## src/rtl/loader_pkg.sv

```systemverilog
// Shared types and constants for program_loader and its byte_packer.
// The optional trailing checksum is enabled with PROGRAM_LOADER_CHECKSUM_EN.
package loader_pkg;

  typedef enum logic [2:0] {
    S_LEN  = 3'd0,
    S_DATA = 3'd1,
    S_CSUM = 3'd2,
    S_DONE = 3'd3,
    S_ERR  = 3'd4
  } state_t;

  localparam int LEN_BYTES  = 4;
  localparam int WORD_BYTES = 4;

  function automatic logic is_terminal(input state_t s);
    return (s == S_DONE) || (s == S_ERR);
  endfunction

endpackage

```

## src/rtl/byte_packer.sv

```systemverilog
// Packs a byte stream little-endian into 32-bit words; word_valid is
// combinational and marks the byte that completes a word.
module byte_packer
  import loader_pkg::*;
(
  input  logic        clock,
  input  logic        reset,
  input  logic        in_valid,
  input  logic [7:0]  in_data,
  output logic        word_valid,
  output logic [31:0] word
);

  localparam logic [1:0] LAST_BYTE = 2'(WORD_BYTES - 1);

  logic [1:0]  cnt_q;
  logic [23:0] shreg_q;

  // The completing byte lands in the top lane without an extra cycle.
  assign word       = {in_data, shreg_q};
  assign word_valid = in_valid && (cnt_q == LAST_BYTE);

  always_ff @(posedge clock) begin
    if (reset) begin
      cnt_q   <= 2'd0;
      shreg_q <= 24'd0;
    end else if (in_valid) begin
      cnt_q   <= cnt_q + 2'd1;
      shreg_q <= {in_data, shreg_q[23:8]};
    end
  end

endmodule

```

## src/rtl/program_loader.sv

```systemverilog
// Loads a length-prefixed little-endian program image from the UART byte
// stream into BRAM; PROGRAM_LOADER_CHECKSUM_EN adds a trailing XOR byte check.
module program_loader
  import loader_pkg::*;
#(
  parameter logic [31:0] BRAM_SIZE = 32'h0000_6c00,
  parameter logic [31:0] BASE_ADDR = 32'h0000_0000
) (
  input  logic        clock,
  input  logic        reset,
  input  logic        rx_valid,
  input  logic [7:0]  rx_data,
  output logic        bram_en,
  output logic        bram_we,
  output logic [31:0] bram_addr,
  output logic [31:0] bram_wd,
  output logic        busy,
  output logic        done,
  output logic        error,
  output logic [2:0]  dbg_state
);

`ifdef PROGRAM_LOADER_CHECKSUM_EN
  localparam state_t AFTER_DATA = S_CSUM;
`else
  localparam state_t AFTER_DATA = S_DONE;
`endif

  state_t      state_q, state_d;
  logic [31:0] len_q, len_d;
  logic [31:0] idx_q, idx_d;
  logic        started_q;
  logic        accept;
  logic        word_valid;
  logic [31:0] word;
  logic        wr_d;
  logic        len_err;
  logic        done_d;
  logic        error_d;

  // Only the length and payload bytes go through the packer.
  assign accept    = rx_valid && ((state_q == S_LEN) || (state_q == S_DATA));
  assign dbg_state = state_q;

  byte_packer u_packer (
    .clock      (clock),
    .reset      (reset),
    .in_valid   (accept),
    .in_data    (rx_data),
    .word_valid (word_valid),
    .word       (word)
  );

`ifdef PROGRAM_LOADER_CHECKSUM_EN
  logic [7:0] csum_q;

  always_ff @(posedge clock) begin
    if (reset) begin
      csum_q <= 8'd0;
    end else if (accept && (state_q == S_DATA)) begin
      csum_q <= csum_q ^ rx_data;
    end
  end
`endif

  always_comb begin
    state_d = state_q;
    len_d   = len_q;
    idx_d   = idx_q;
    wr_d    = 1'b0;
    len_err = 1'b0;
    case (state_q)
      S_LEN: begin
        if (word_valid) begin
          len_d = word;
          idx_d = 32'd0;
          if (word > BRAM_SIZE) begin
            state_d = S_ERR;
            len_err = 1'b1;
          end else if (word == 32'd0) begin
            state_d = AFTER_DATA;
          end else begin
            state_d = S_DATA;
          end
        end
      end
      S_DATA: begin
        if (word_valid) begin
          wr_d  = 1'b1;
          idx_d = idx_q + 32'd1;
          if (idx_q == (len_q - 32'd1)) begin
            state_d = AFTER_DATA;
          end
        end
      end
`ifdef PROGRAM_LOADER_CHECKSUM_EN
      S_CSUM: begin
        if (rx_valid) begin
          state_d = (rx_data == csum_q) ? S_DONE : S_ERR;
        end
      end
`endif
      default: begin
        state_d = state_q;
      end
    endcase
  end

  // done/error trail the terminal state by one cycle so they follow the last
  // write pulse; a length error is flagged immediately since nothing is written.
  assign done_d  = done  || (state_q == S_DONE);
  assign error_d = error || (state_q == S_ERR) || len_err;

  always_ff @(posedge clock) begin
    if (reset) begin
      state_q   <= S_LEN;
      len_q     <= 32'd0;
      idx_q     <= 32'd0;
      started_q <= 1'b0;
      bram_en   <= 1'b0;
      bram_we   <= 1'b0;
      bram_addr <= 32'd0;
      bram_wd   <= 32'd0;
      busy      <= 1'b0;
      done      <= 1'b0;
      error     <= 1'b0;
    end else begin
      state_q   <= state_d;
      len_q     <= len_d;
      idx_q     <= idx_d;
      started_q <= started_q || accept;
      bram_en   <= wr_d;
      bram_we   <= wr_d;
      if (wr_d) begin
        bram_addr <= BASE_ADDR + idx_q;
        bram_wd   <= word;
      end
      busy      <= !done_d && !error_d && !is_terminal(state_q) && (started_q || accept);
      done      <= done_d;
      error     <= error_d;
    end
  end

endmodule

```

## config.mk

```make
export PLATFORM = ihp-sg13g2
export DESIGN_NAME = program_loader
export DESIGN_NICKNAME = d
export VERILOG_FILES = /design/src/rtl/loader_pkg.sv /design/src/rtl/byte_packer.sv /design/src/rtl/program_loader.sv
export SDC_FILE = /design/constraint.sdc
export NUM_CORES = 1
export LEC_CHECK = 0
export ABC_CLOCK_PERIOD_IN_PS = 2500
export BUFFER_PORTS_ARGS = -buffer_cell sg13g2_buf_2
export CAP_MARGIN = 5
export CORE_MARGIN = 35
export CORE_UTILIZATION = 35
export CTS_BUF_LIST = sg13g2_buf_4 sg13g2_buf_8
export CTS_CLUSTER_DIAMETER = 100
export DETAILED_ROUTE_END_ITERATION = 8
export GPL_TIMING_DRIVEN = 0
export SYNTH_ARGS = -nofsm -noshare
export SYNTH_HDL_FRONTEND = slang
export SYNTH_HIERARCHICAL = 1
export SYNTH_SLANG_ARGS = --single-unit
```

## constraint.sdc

```tcl
create_clock -name clock -period 2.5 [get_ports clock]
set_input_delay 0.125 -clock clock [delete_from_list [all_inputs] [get_ports clock]]
set_output_delay 0.125 -clock clock [all_outputs]
set_load 0.02 [all_outputs]
```

# After elaboration in Yosys (flattened, before gate mapping)
# Index checks and enable logic that the tools add are counted.
dict set report totals {
  ff_bits 162
  in_bits 11
  out_inout_bits 72
  word_cells 58
}
dict set report op_classes {
  addsub 3
  n_lt_le_gt_ge 1
  n_eq_ne 8
  n_mux 14
  n_reduce_logical 20
}
# op count
set op_table {}
lappend op_table {{$mux W32} 2}
lappend op_table {{$pmux W32 S2} 1}
lappend op_table {{$add A32 B1 Y32 const B} 1}
lappend op_table {{$eq A32 B32 Y1} 1}
lappend op_table {{$gt A32 B15 Y1 const B} 1}
lappend op_table {{$logic_not A32 Y1} 1}
lappend op_table {{$sub A32 B1 Y32 const B} 1}
lappend op_table {{$mux W3} 4}
lappend op_table {{$logic_or A1 B1 Y1} 6}
lappend op_table {{$ne A2 B1 Y1 const B} 3}
lappend op_table {{$pmux W3 S2} 1}
lappend op_table {{$logic_and A1 B1 Y1} 5}
lappend op_table {{$mux W1} 5}
lappend op_table {{$reduce_and A4 Y1} 1}
lappend op_table {{$eq A3 B1 Y1 const B} 1}
lappend op_table {{$eq A3 B2 Y1 const B} 1}
lappend op_table {{$eq A3 B3 Y1 const B} 1}
lappend op_table {{$logic_not A1 Y1} 3}
lappend op_table {{$logic_not A3 Y1} 1}
lappend op_table {{$reduce_and A3 Y1} 1}
lappend op_table {{$add A2 B1 Y2 const B} 1}
lappend op_table {{$eq A2 B2 Y1 const B} 1}
lappend op_table {{$mux W2} 1}
lappend op_table {{$reduce_and A2 Y1} 1}
lappend op_table {{$reduce_bool A2 Y1} 1}

# Depth between registers and ports, before layout
# Gate-level depths: netlist (run 1).
dict set report logic_depth {
  word_depth 11
  mapped_depth 13
  ltp_nobuf 10
}

# Cells and area by module
# The synthesis (run 1) kept the hierarchy.
# module instances cells_each area_each_um2 seq_area_each_um2
set by_module_without_submodules {}
lappend by_module_without_submodules {program_loader 1 868 13497.1 6662.5}
lappend by_module_without_submodules {byte_packer 1 123 2431.3 1273.7}

# Worst setup path after synthesis (run 1)
# OpenSTA, ideal clock, no wires.
dict set report synth_path {
  kind {register to register}
  from {reg state_q[2], in the netlist dbg_state[2]}
  to {reg state_q[1], in the netlist dbg_state[1]}
  setup_ns 0.129
  arrival_time_ns 1.645
  required_time_ns 2.371
  path_slack_ns 0.727
  path_stages_with_launch 14
  n_path_buf 3
  synth_period_minus_slack_ns 1.773
  path_cell_list {dfrbpq_1 -> nor2_2 -> and2_1 -> buf_16 -> buf_8 -> and3_1 -> nand3_1 -> buf_1 -> nand2b_1 -> inv_1 -> a221oi_1 -> nor4_1 -> nand4_1 -> o21ai_1}
}
dict set report synth_via {
  elab_chain_len 6
  word_cells_on_any_way 11
  cone_classes {eq/ne (4); mux (1); reduce/logical (6)}
}
# element line_no
set synth_rtl {}
lappend synth_rtl {{start: declaration} program_loader.sv:29} ;# state_t state_q, state_d;
lappend synth_rtl {{start signal: assignment} program_loader.sv:128} ;# state_q <= state_d;
lappend synth_rtl {{$eq A3 B1 Y1 / $logic_not A3 Y1 (equally long branches)} program_loader.sv:42} ;# assign accept = rx_valid && ((state_q == S_LEN) || (state_q == S_DATA));
lappend synth_rtl {{$logic_or A1 B1 Y1 *} program_loader.sv:42}
lappend synth_rtl {{$logic_and A1 B1 Y1 *} program_loader.sv:42}
lappend synth_rtl {{net accept} program_loader.sv:33} ;# logic accept;
lappend synth_rtl {{$logic_and A1 B1 Y1 *} byte_packer.sv:21} ;# assign word_valid = in_valid && (cnt_q == LAST_BYTE);
lappend synth_rtl {{net word_valid} program_loader.sv:34} ;# logic word_valid;
lappend synth_rtl {{$ne A2 B1 Y1 (no line)} --}
lappend synth_rtl {{$reduce_and A4 Y1 (no line) *} --}
# The timed path passes the listed nets; every way through them passes the cells marked *.
# A chain may end at the register's enable or synchronous reset.

# Worst setup path in the final report (run 1)
dict set report layout_path {
  from {reg state_q[1], in the netlist dbg_state[1]}
  to {reg idx_q[21]}
}
dict set report layout_via {
  elab_chain_len 6
  word_cells_on_any_way 10
  cone_classes {eq/ne (3); mux (1); reduce/logical (6)}
}
# element line_no
set layout_rtl {}
lappend layout_rtl {{$eq A3 B1 Y1 / $logic_not A3 Y1 (equally long branches)} program_loader.sv:42}
lappend layout_rtl {{$logic_or A1 B1 Y1 *} program_loader.sv:42}
lappend layout_rtl {{$logic_and A1 B1 Y1 *} program_loader.sv:42}
lappend layout_rtl {{net accept} program_loader.sv:33}
lappend layout_rtl {{$logic_and A1 B1 Y1 *} byte_packer.sv:21}
lappend layout_rtl {{net word_valid} program_loader.sv:34}
lappend layout_rtl {{$ne A2 B1 Y1 (no line)} --}
lappend layout_rtl {{$reduce_and A3 Y1 (no line) *} --}
lappend layout_rtl {{end signal: assignment} program_loader.sv:130} ;# idx_q <= idx_d;
lappend layout_rtl {{end: declaration} program_loader.sv:31} ;# logic [31:0] idx_q, idx_d;
# Marked as above.

==> flow_summary.json, run 1 <==
{
  "violations": "fanout limit",
  "critPathKind": "register to register",
  "finalPower_mw": 5.98,
  "post-route-period-util_pct": 91.6,
  "syn_area_um2": 15900,
  "tap_cells": 0,
  "critPathArrivalTime_ps": 2460,
  "crit_fanout": 8,
  "die_w_um": 283,
  "fmax_mhz": 437,
  "fin_nets": 1357,
  "p_leak_nw": 1640,
  "ys_types": 36,
  "diodes": 0,
  "path_buf_inv": 6,
  "setup_ws_ps": 211,
  "postSynthCellCount": 991,
  "antenna_left": 0,
  "setup_viol": 0,
  "grt_use_total_pct": 5.87,
  "placementRows": 55,
  "grt_start_max_net_pins": 17,
  "clkTransAtPathRegs_ps": 30,
  "period_minus_slack_ps": 2290,
  "vias_per_cell": 5.59,
  "critical_path.max_stage_delay_ps": 240,
  "cts_buffers": 49,
  "syn_avg_cell_area_um2": 16.1,
  "wirelength_um": 36100,
  "timing_hold_violations_final": 0,
  "cp.required_ps": 2670,
  "start_util_pct": 36.0,
  "insertion_delay_ps": 300,
  "area_growth_pct": 22.6,
  "drt_iter0_markers": 437,
  "grt_pass1_vias": 7774,
  "fin_worst_skew_ps": 9.36,
  "htree_levels": 5,
  "cp-end-kind": "register",
  "die_h_um": 283,
  "drive_gt1_share_pct": 14.9,
  "final_common_cell": "nand2_1",
  "core_um2": 44300,
  "cts_root_buffer": "buf_8",
  "utilization_pct": 44.1,
  "vias": 7529,
  "status": "complete, but fails checks",
  "dpl-instance-area_um2": 18200,
  "drv_cap": 0,
  "hold_ws_ps": 25.5,
  "io_pins": 83,
  "drv_slew": 0,
  "dpl.hpwl_um": 28800,
  "drv_fanout": 1,
  "dieArea_um2": 80300,
  "layoutNonFillerInstCount": 1346,
  "cpMostUsedCell": "buf_1",
  "place_ws_ps": 11.7,
  "overflow": 0,
  "port_buffers": 81,
  "critPathLaunchType": "register",
  "routabilityCongestion": 0.499,
  "cpMaxStageDelayCell": "buf_1",
  "synth_warnings": 4,
  "rsz0062_at_grt": "false",
  "wl_per_cell_um": 26.8,
  "grt_pass1_wl_um": 54700,
  "first_pass_iters": 4,
  "ir_drop_uv": 6680,
  "tns_ps": 0,
  "ys_seq_elements": 162,
  "antenna_found_initial": 0,
  "relSlewSlack_pct": 85.0,
  "path_delay_family": "simple AND/OR/NAND/NOR gates",
  "worst_pin_slew_ps": 375,
  "drc": 0,
  "cts_setup_buffers": 0,
  "cts_max_path_buffers": 3,
  "crit_chain": "nor2_2, and2_1, buf_16, buf_8, and3_1, nand3_1, buf_1, nand2b_1, inv_2, buf_1, buf_1, nand3_1, o21ai_1",
  "placedCellCount": 1287,
  "clock_sinks": 162,
  "cts_tree": "done",
  "ys_seq_area_share_pct": 49.8,
  "p_per_area_nw_per_um2": 306,
  "hp-class": "input port to register",
  "finalInstanceArea_um2": 19500,
  "final_cell_mix": "nand2_1 (239), dfrbpq_1 (162), tiehi (162), a21oi_1 (123), buf_1 (114)"
}
-- power breakdown --
group	switching (mW)	total (mW)	internal, mW
logic	0.118	0.193	0.0742
registers	0.0177	3.55	3.54
clock network	0.796	2.23	1.44
-- worst reg2reg max path, delay by kind of cell (launching register included) --
kind / cells / stage delay, ps
compound gates: 1 / 100
buf+inv: 6 / 840
simple gates: 6 / 990
flops: 1 / 230
-- repair_timing --
item                                    4_1_cts  5_1_grt
hold buffers                                  7        1
resized for setup                             1        4
endpoints found under the hold margin         6        1
endpoints found under the setup margin        1       29
gates cloned                                  0        0
-- area by class of cell --
cell class	count	area, um^2
buffer	95	1160
clock buffer	49	1160
clock inverter	2	10.9
fill	2758	24800
inverter	13	72.6
multi-input combinational	719	6750
sequential	162	7940
tie	162	1180
timing repair buffer	144	1270
-- Yosys cell counts --
| master | count | area share, % |
|---|---|---|
| xnor2_1 | 20 | 1.8 |
| or3_1 | 6 | 0.48 |
| nor2_2 | 1 | 0.068 |
| inv_1 | 13 | 0.44 |
| tiehi | 2 | 0.091 |
| nand2_1 | 239 | 11 |
| a21o_1 | 5 | 0.40 |
| and2_1 | 15 | 0.85 |
| nor2_1 | 57 | 2.6 |
| nand4_1 | 17 | 1.2 |
| a22oi_1 | 7 | 0.48 |
| nor2b_1 | 15 | 0.85 |
| buf_1 | 62 | 2.8 |
| nand2b_1 | 34 | 1.9 |
| buf_2 | 3 | 0.17 |
| a21oi_2 | 24 | 2.2 |
| or4_1 | 6 | 0.55 |
| buf_16 | 4 | 1.1 |
| dfrbpq_1 | 162 | 50 |
| nand3_1 | 22 | 1.3 |
| mux2_1 | 10 | 1.1 |
| a21oi_1 | 123 | 7.0 |
| and4_2 | 3 | 0.31 |
| nand3b_1 | 4 | 0.32 |
| and3_1 | 8 | 0.64 |
| buf_8 | 14 | 2.1 |
| nor4_2 | 3 | 0.41 |
| nor3_2 | 1 | 0.10 |
| nor3_1 | 19 | 1.1 |
| buf_4 | 12 | 1.1 |
| nor4_1 | 14 | 0.96 |
| or2_1 | 5 | 0.28 |
| a221oi_1 | 4 | 0.36 |
| and4_1 | 11 | 1.0 |
| xor2_1 | 17 | 1.5 |
| o21ai_1 | 29 | 1.7 |
-- path summary, 6_finish.rpt --
kind	from	to	slack [ps]	depth (start not counted)
max	dbg_state[1]	idx_q[21]	210	13
min	rx_data[4]	u_packer/shreg_q[20]	30	3
max reg2reg	dbg_state[1]	idx_q[21]	210	13
min reg2reg	bram_addr[15]	bram_addr[15]	290	2
-- layer usage --
metal	share of wire [%]	global-route usage, %	wire (um)
Metal2	51	13.9	18600
Metal5	0	0	0
Metal4	2.8	0.0945	1010
Metal3	46	9.90	16500
-- state kept, by name, indices dropped and copies added, names as in the netlist, 2 cells and up --
| signal | flops |
|---|---|
| bram_addr | 32 |
| bram_wd | 32 |
| idx_q | 32 |
| len_q | 32 |
| u_packer/shreg_q | 24 |
| dbg_state | 3 |
| u_packer/cnt_q | 2 |
-- cells by family after synthesis --
group	synth area share [%]
AO/OA/AOI/OAI	12.1
XOR/XNOR	3.37
buffers and inverters	7.75
flip-flops	49.8
multiplexers	1.14
other	0.0911
AND/OR/NAND/NOR	25.7
No activity file was read; power rests on OpenSTA's default activity.
==> run 2: changes to the inputs <==
Settings changed: SETUP_SLACK_MARGIN from default to 0.4.
==> run 2 against run 1 <==
Net effect:
- largest power group unchanged
- first-iteration DRC count shrank 12%
- sequential share of layout area shrank 0.19 points
- global-route usage is essentially flat
- the flow still finishes with violations (fanout limit)
- non-clock buffer count grew 2
- critical path type unchanged
- critical endpoint is now len_q[14]
- worst hold slack gained 3.8 ps
==> flow_summary.json, run 2 (same netlist as run 1, synthesis figures left out) <==
{
  "status": "complete, but fails checks",
  "violations": "fanout limit",
  "cp-end-kind": "register",
  "vias": 7526,
  "placedCellCount": 1287,
  "die_w_um": 283,
  "ir_drop_uv": 6730,
  "final_cell_mix": "nand2_1 (239), dfrbpq_1 (162), tiehi (162), a21oi_1 (123), buf_1 (105)",
  "cp.required_ps": 2670,
  "htree_levels": 5,
  "grt_pass1_vias": 7796,
  "layoutNonFillerInstCount": 1348,
  "dpl-instance-area_um2": 18200,
  "wirelength_um": 36200,
  "top_usage_layer": "Metal2",
  "cts_tree": "done",
  "start_util_pct": 36.0,
  "grt_pass1_wl_um": 54800,
  "die_h_um": 283,
  "placementRows": 55,
  "vias_per_cell": 5.58,
  "post-route-period-util_pct": 78.0,
  "diodes": 0,
  "grt_use_total_pct": 5.88,
  "critPathKind": "register to register",
  "cts_root_buffer": "buf_8",
  "grt_start_max_net_pins": 17,
  "area_growth_pct": 23.2,
  "seqCellArea_um2": 7940,
  "wl_metal3_um": 16500,
  "p_leak_nw": 1630,
  "io_pins": 83,
  "drt_iter0_markers": 386,
  "crit_fanout": 8,
  "fin_nets": 1359,
  "fmax_mhz": 513,
  "n_fill_cell": 2749,
  "metal4_usage_pct": 0.0945,
  "rsz0062_at_grt": "true",
  "core_um2": 44300,
  "cts_max_path_buffers": 3,
  "critPathLaunchType": "register",
  "finalInstanceArea_um2": 19600,
  "clock_sinks": 162,
  "timing_hold_violations_final": 0,
  "wl_per_cell_um": 26.8,
  "tap_cells": 0,
  "p_per_area_nw_per_um2": 305,
  "route.metal4.wl_um": 1040,
  "wl_metal2_um": 18600,
  "worst_pin_slew_ps": 339,
  "tns_ps": 0,
  "overflow": 0,
  "setup_viol": 0,
  "cts_buffers": 49,
  "dpl.hpwl_um": 28800,
  "final_common_cell": "nand2_1",
  "hp-class": "input port to register",
  "first_pass_iters": 4,
  "port_buffers": 81,
  "drv_slew": 0,
  "multiInputGateArea_um2": 6770,
  "drv_fanout": 1,
  "period_minus_slack_ps": 1950,
  "drive_gt1_share_pct": 15.9,
  "drc": 0,
  "drv_cap": 0,
  "antenna_found_initial": 0,
  "insertion_delay_ps": 300,
  "critPathArrivalTime_ps": 2120,
  "grt.metal3_usage_pct": 9.92,
  "antenna_left": 0,
  "grt_use_metal2_pct": 13.9,
  "routabilityCongestion": 0.499,
  "clkTransAtPathRegs_ps": 30,
  "relSlewSlack_pct": 86.5,
  "dieArea_um2": 80300,
  "fin_worst_skew_ps": 8.85,
  "regToRegSetupSlack_ps": 550
}
-- run 2: final cells by class --
class | instances | area share [%]
flip-flops and latches | 162 | 40.4
multi-input cells | 719 | 34.5
repair buffers | 146 | 6.82
tie cells | 162 | 5.99
plain buffers | 95 | 5.94
clock buffers | 49 | 5.89
inverters | 13 | 0.388
clock inverters | 2 | 0.0555
-- run 2: worst max-delay path: stages, from the launching register on --
cell	delay, ps
dfrbpq_1	230
nor2_2	120
and2_2	160
buf_16	100
buf_8	70
and3_2	170
nand2_1	80
buf_1	130
buf_2	160
nor2_2	150
buf_1	130
buf_1	160
nand2_1	90
a21oi_1	80
-- run 2: stage by stage --
| step | hold slack, ps | total power, mW | setup WS (ps) | util [%] |
|---|---|---|---|---|
| 2_1_floorplan | 232 | 3.70 | 727 | - |
| 3_3_place_gp | 262 | 3.75 | 174 | 40.2 |
| 3_5_place_dp | 240 | 3.76 | 11.7 | 41.1 |
| 4_1_cts | 2.03 | 6.00 | 402 | 44.1 |
| 5_1_grt | 3.77 | 6.16 | 370 | 44.3 |
| 6_report | 29.3 | 5.98 | 549 | 44.3 |
-- run 2: what timing repair did --
| action | 4_1_cts | 5_1_grt |
|---|---|---|
| gates resized for setup | 11 | 16 |
| endpoints found under the hold margin | 6 | 1 |
| pin swaps | 2 | 2 |
| setup buffers | 2 | 0 |
| hold buffers | 7 | 1 |
| setup endpoints to repair | 99 | 92 |
-- run 2: final timing paths --
| kind | start | to | cells past startpoint |
|---|---|---|---|
| setup / recovery | dbg_state[1] | len_q[14] | 13 |
| hold / removal | rx_data[4] | u_packer/shreg_q[20] | 3 |
| setup reg to reg | dbg_state[1] | len_q[14] | 13 |
| hold reg to reg | bram_addr[15] | bram_addr[15] | 2 |
-- run 2: power by group --
group	total, mW	internal (mW)	switching (mW)
logic	0.193	0.0748	0.118
registers	3.55	3.54	0.0179
clock network	2.23	1.44	0.795
total	5.98	5.05	0.931
-- run 2: per-layer routing --
| metal | vias up | share of wire [%] |
|---|---|---|
| Metal5 | - | 0 |
| Metal1 | 4001 | - |
| Metal2 | 3375 | 52 |
| Metal3 | 150 | 46 |
| Metal4 | 0 | 2.9 |
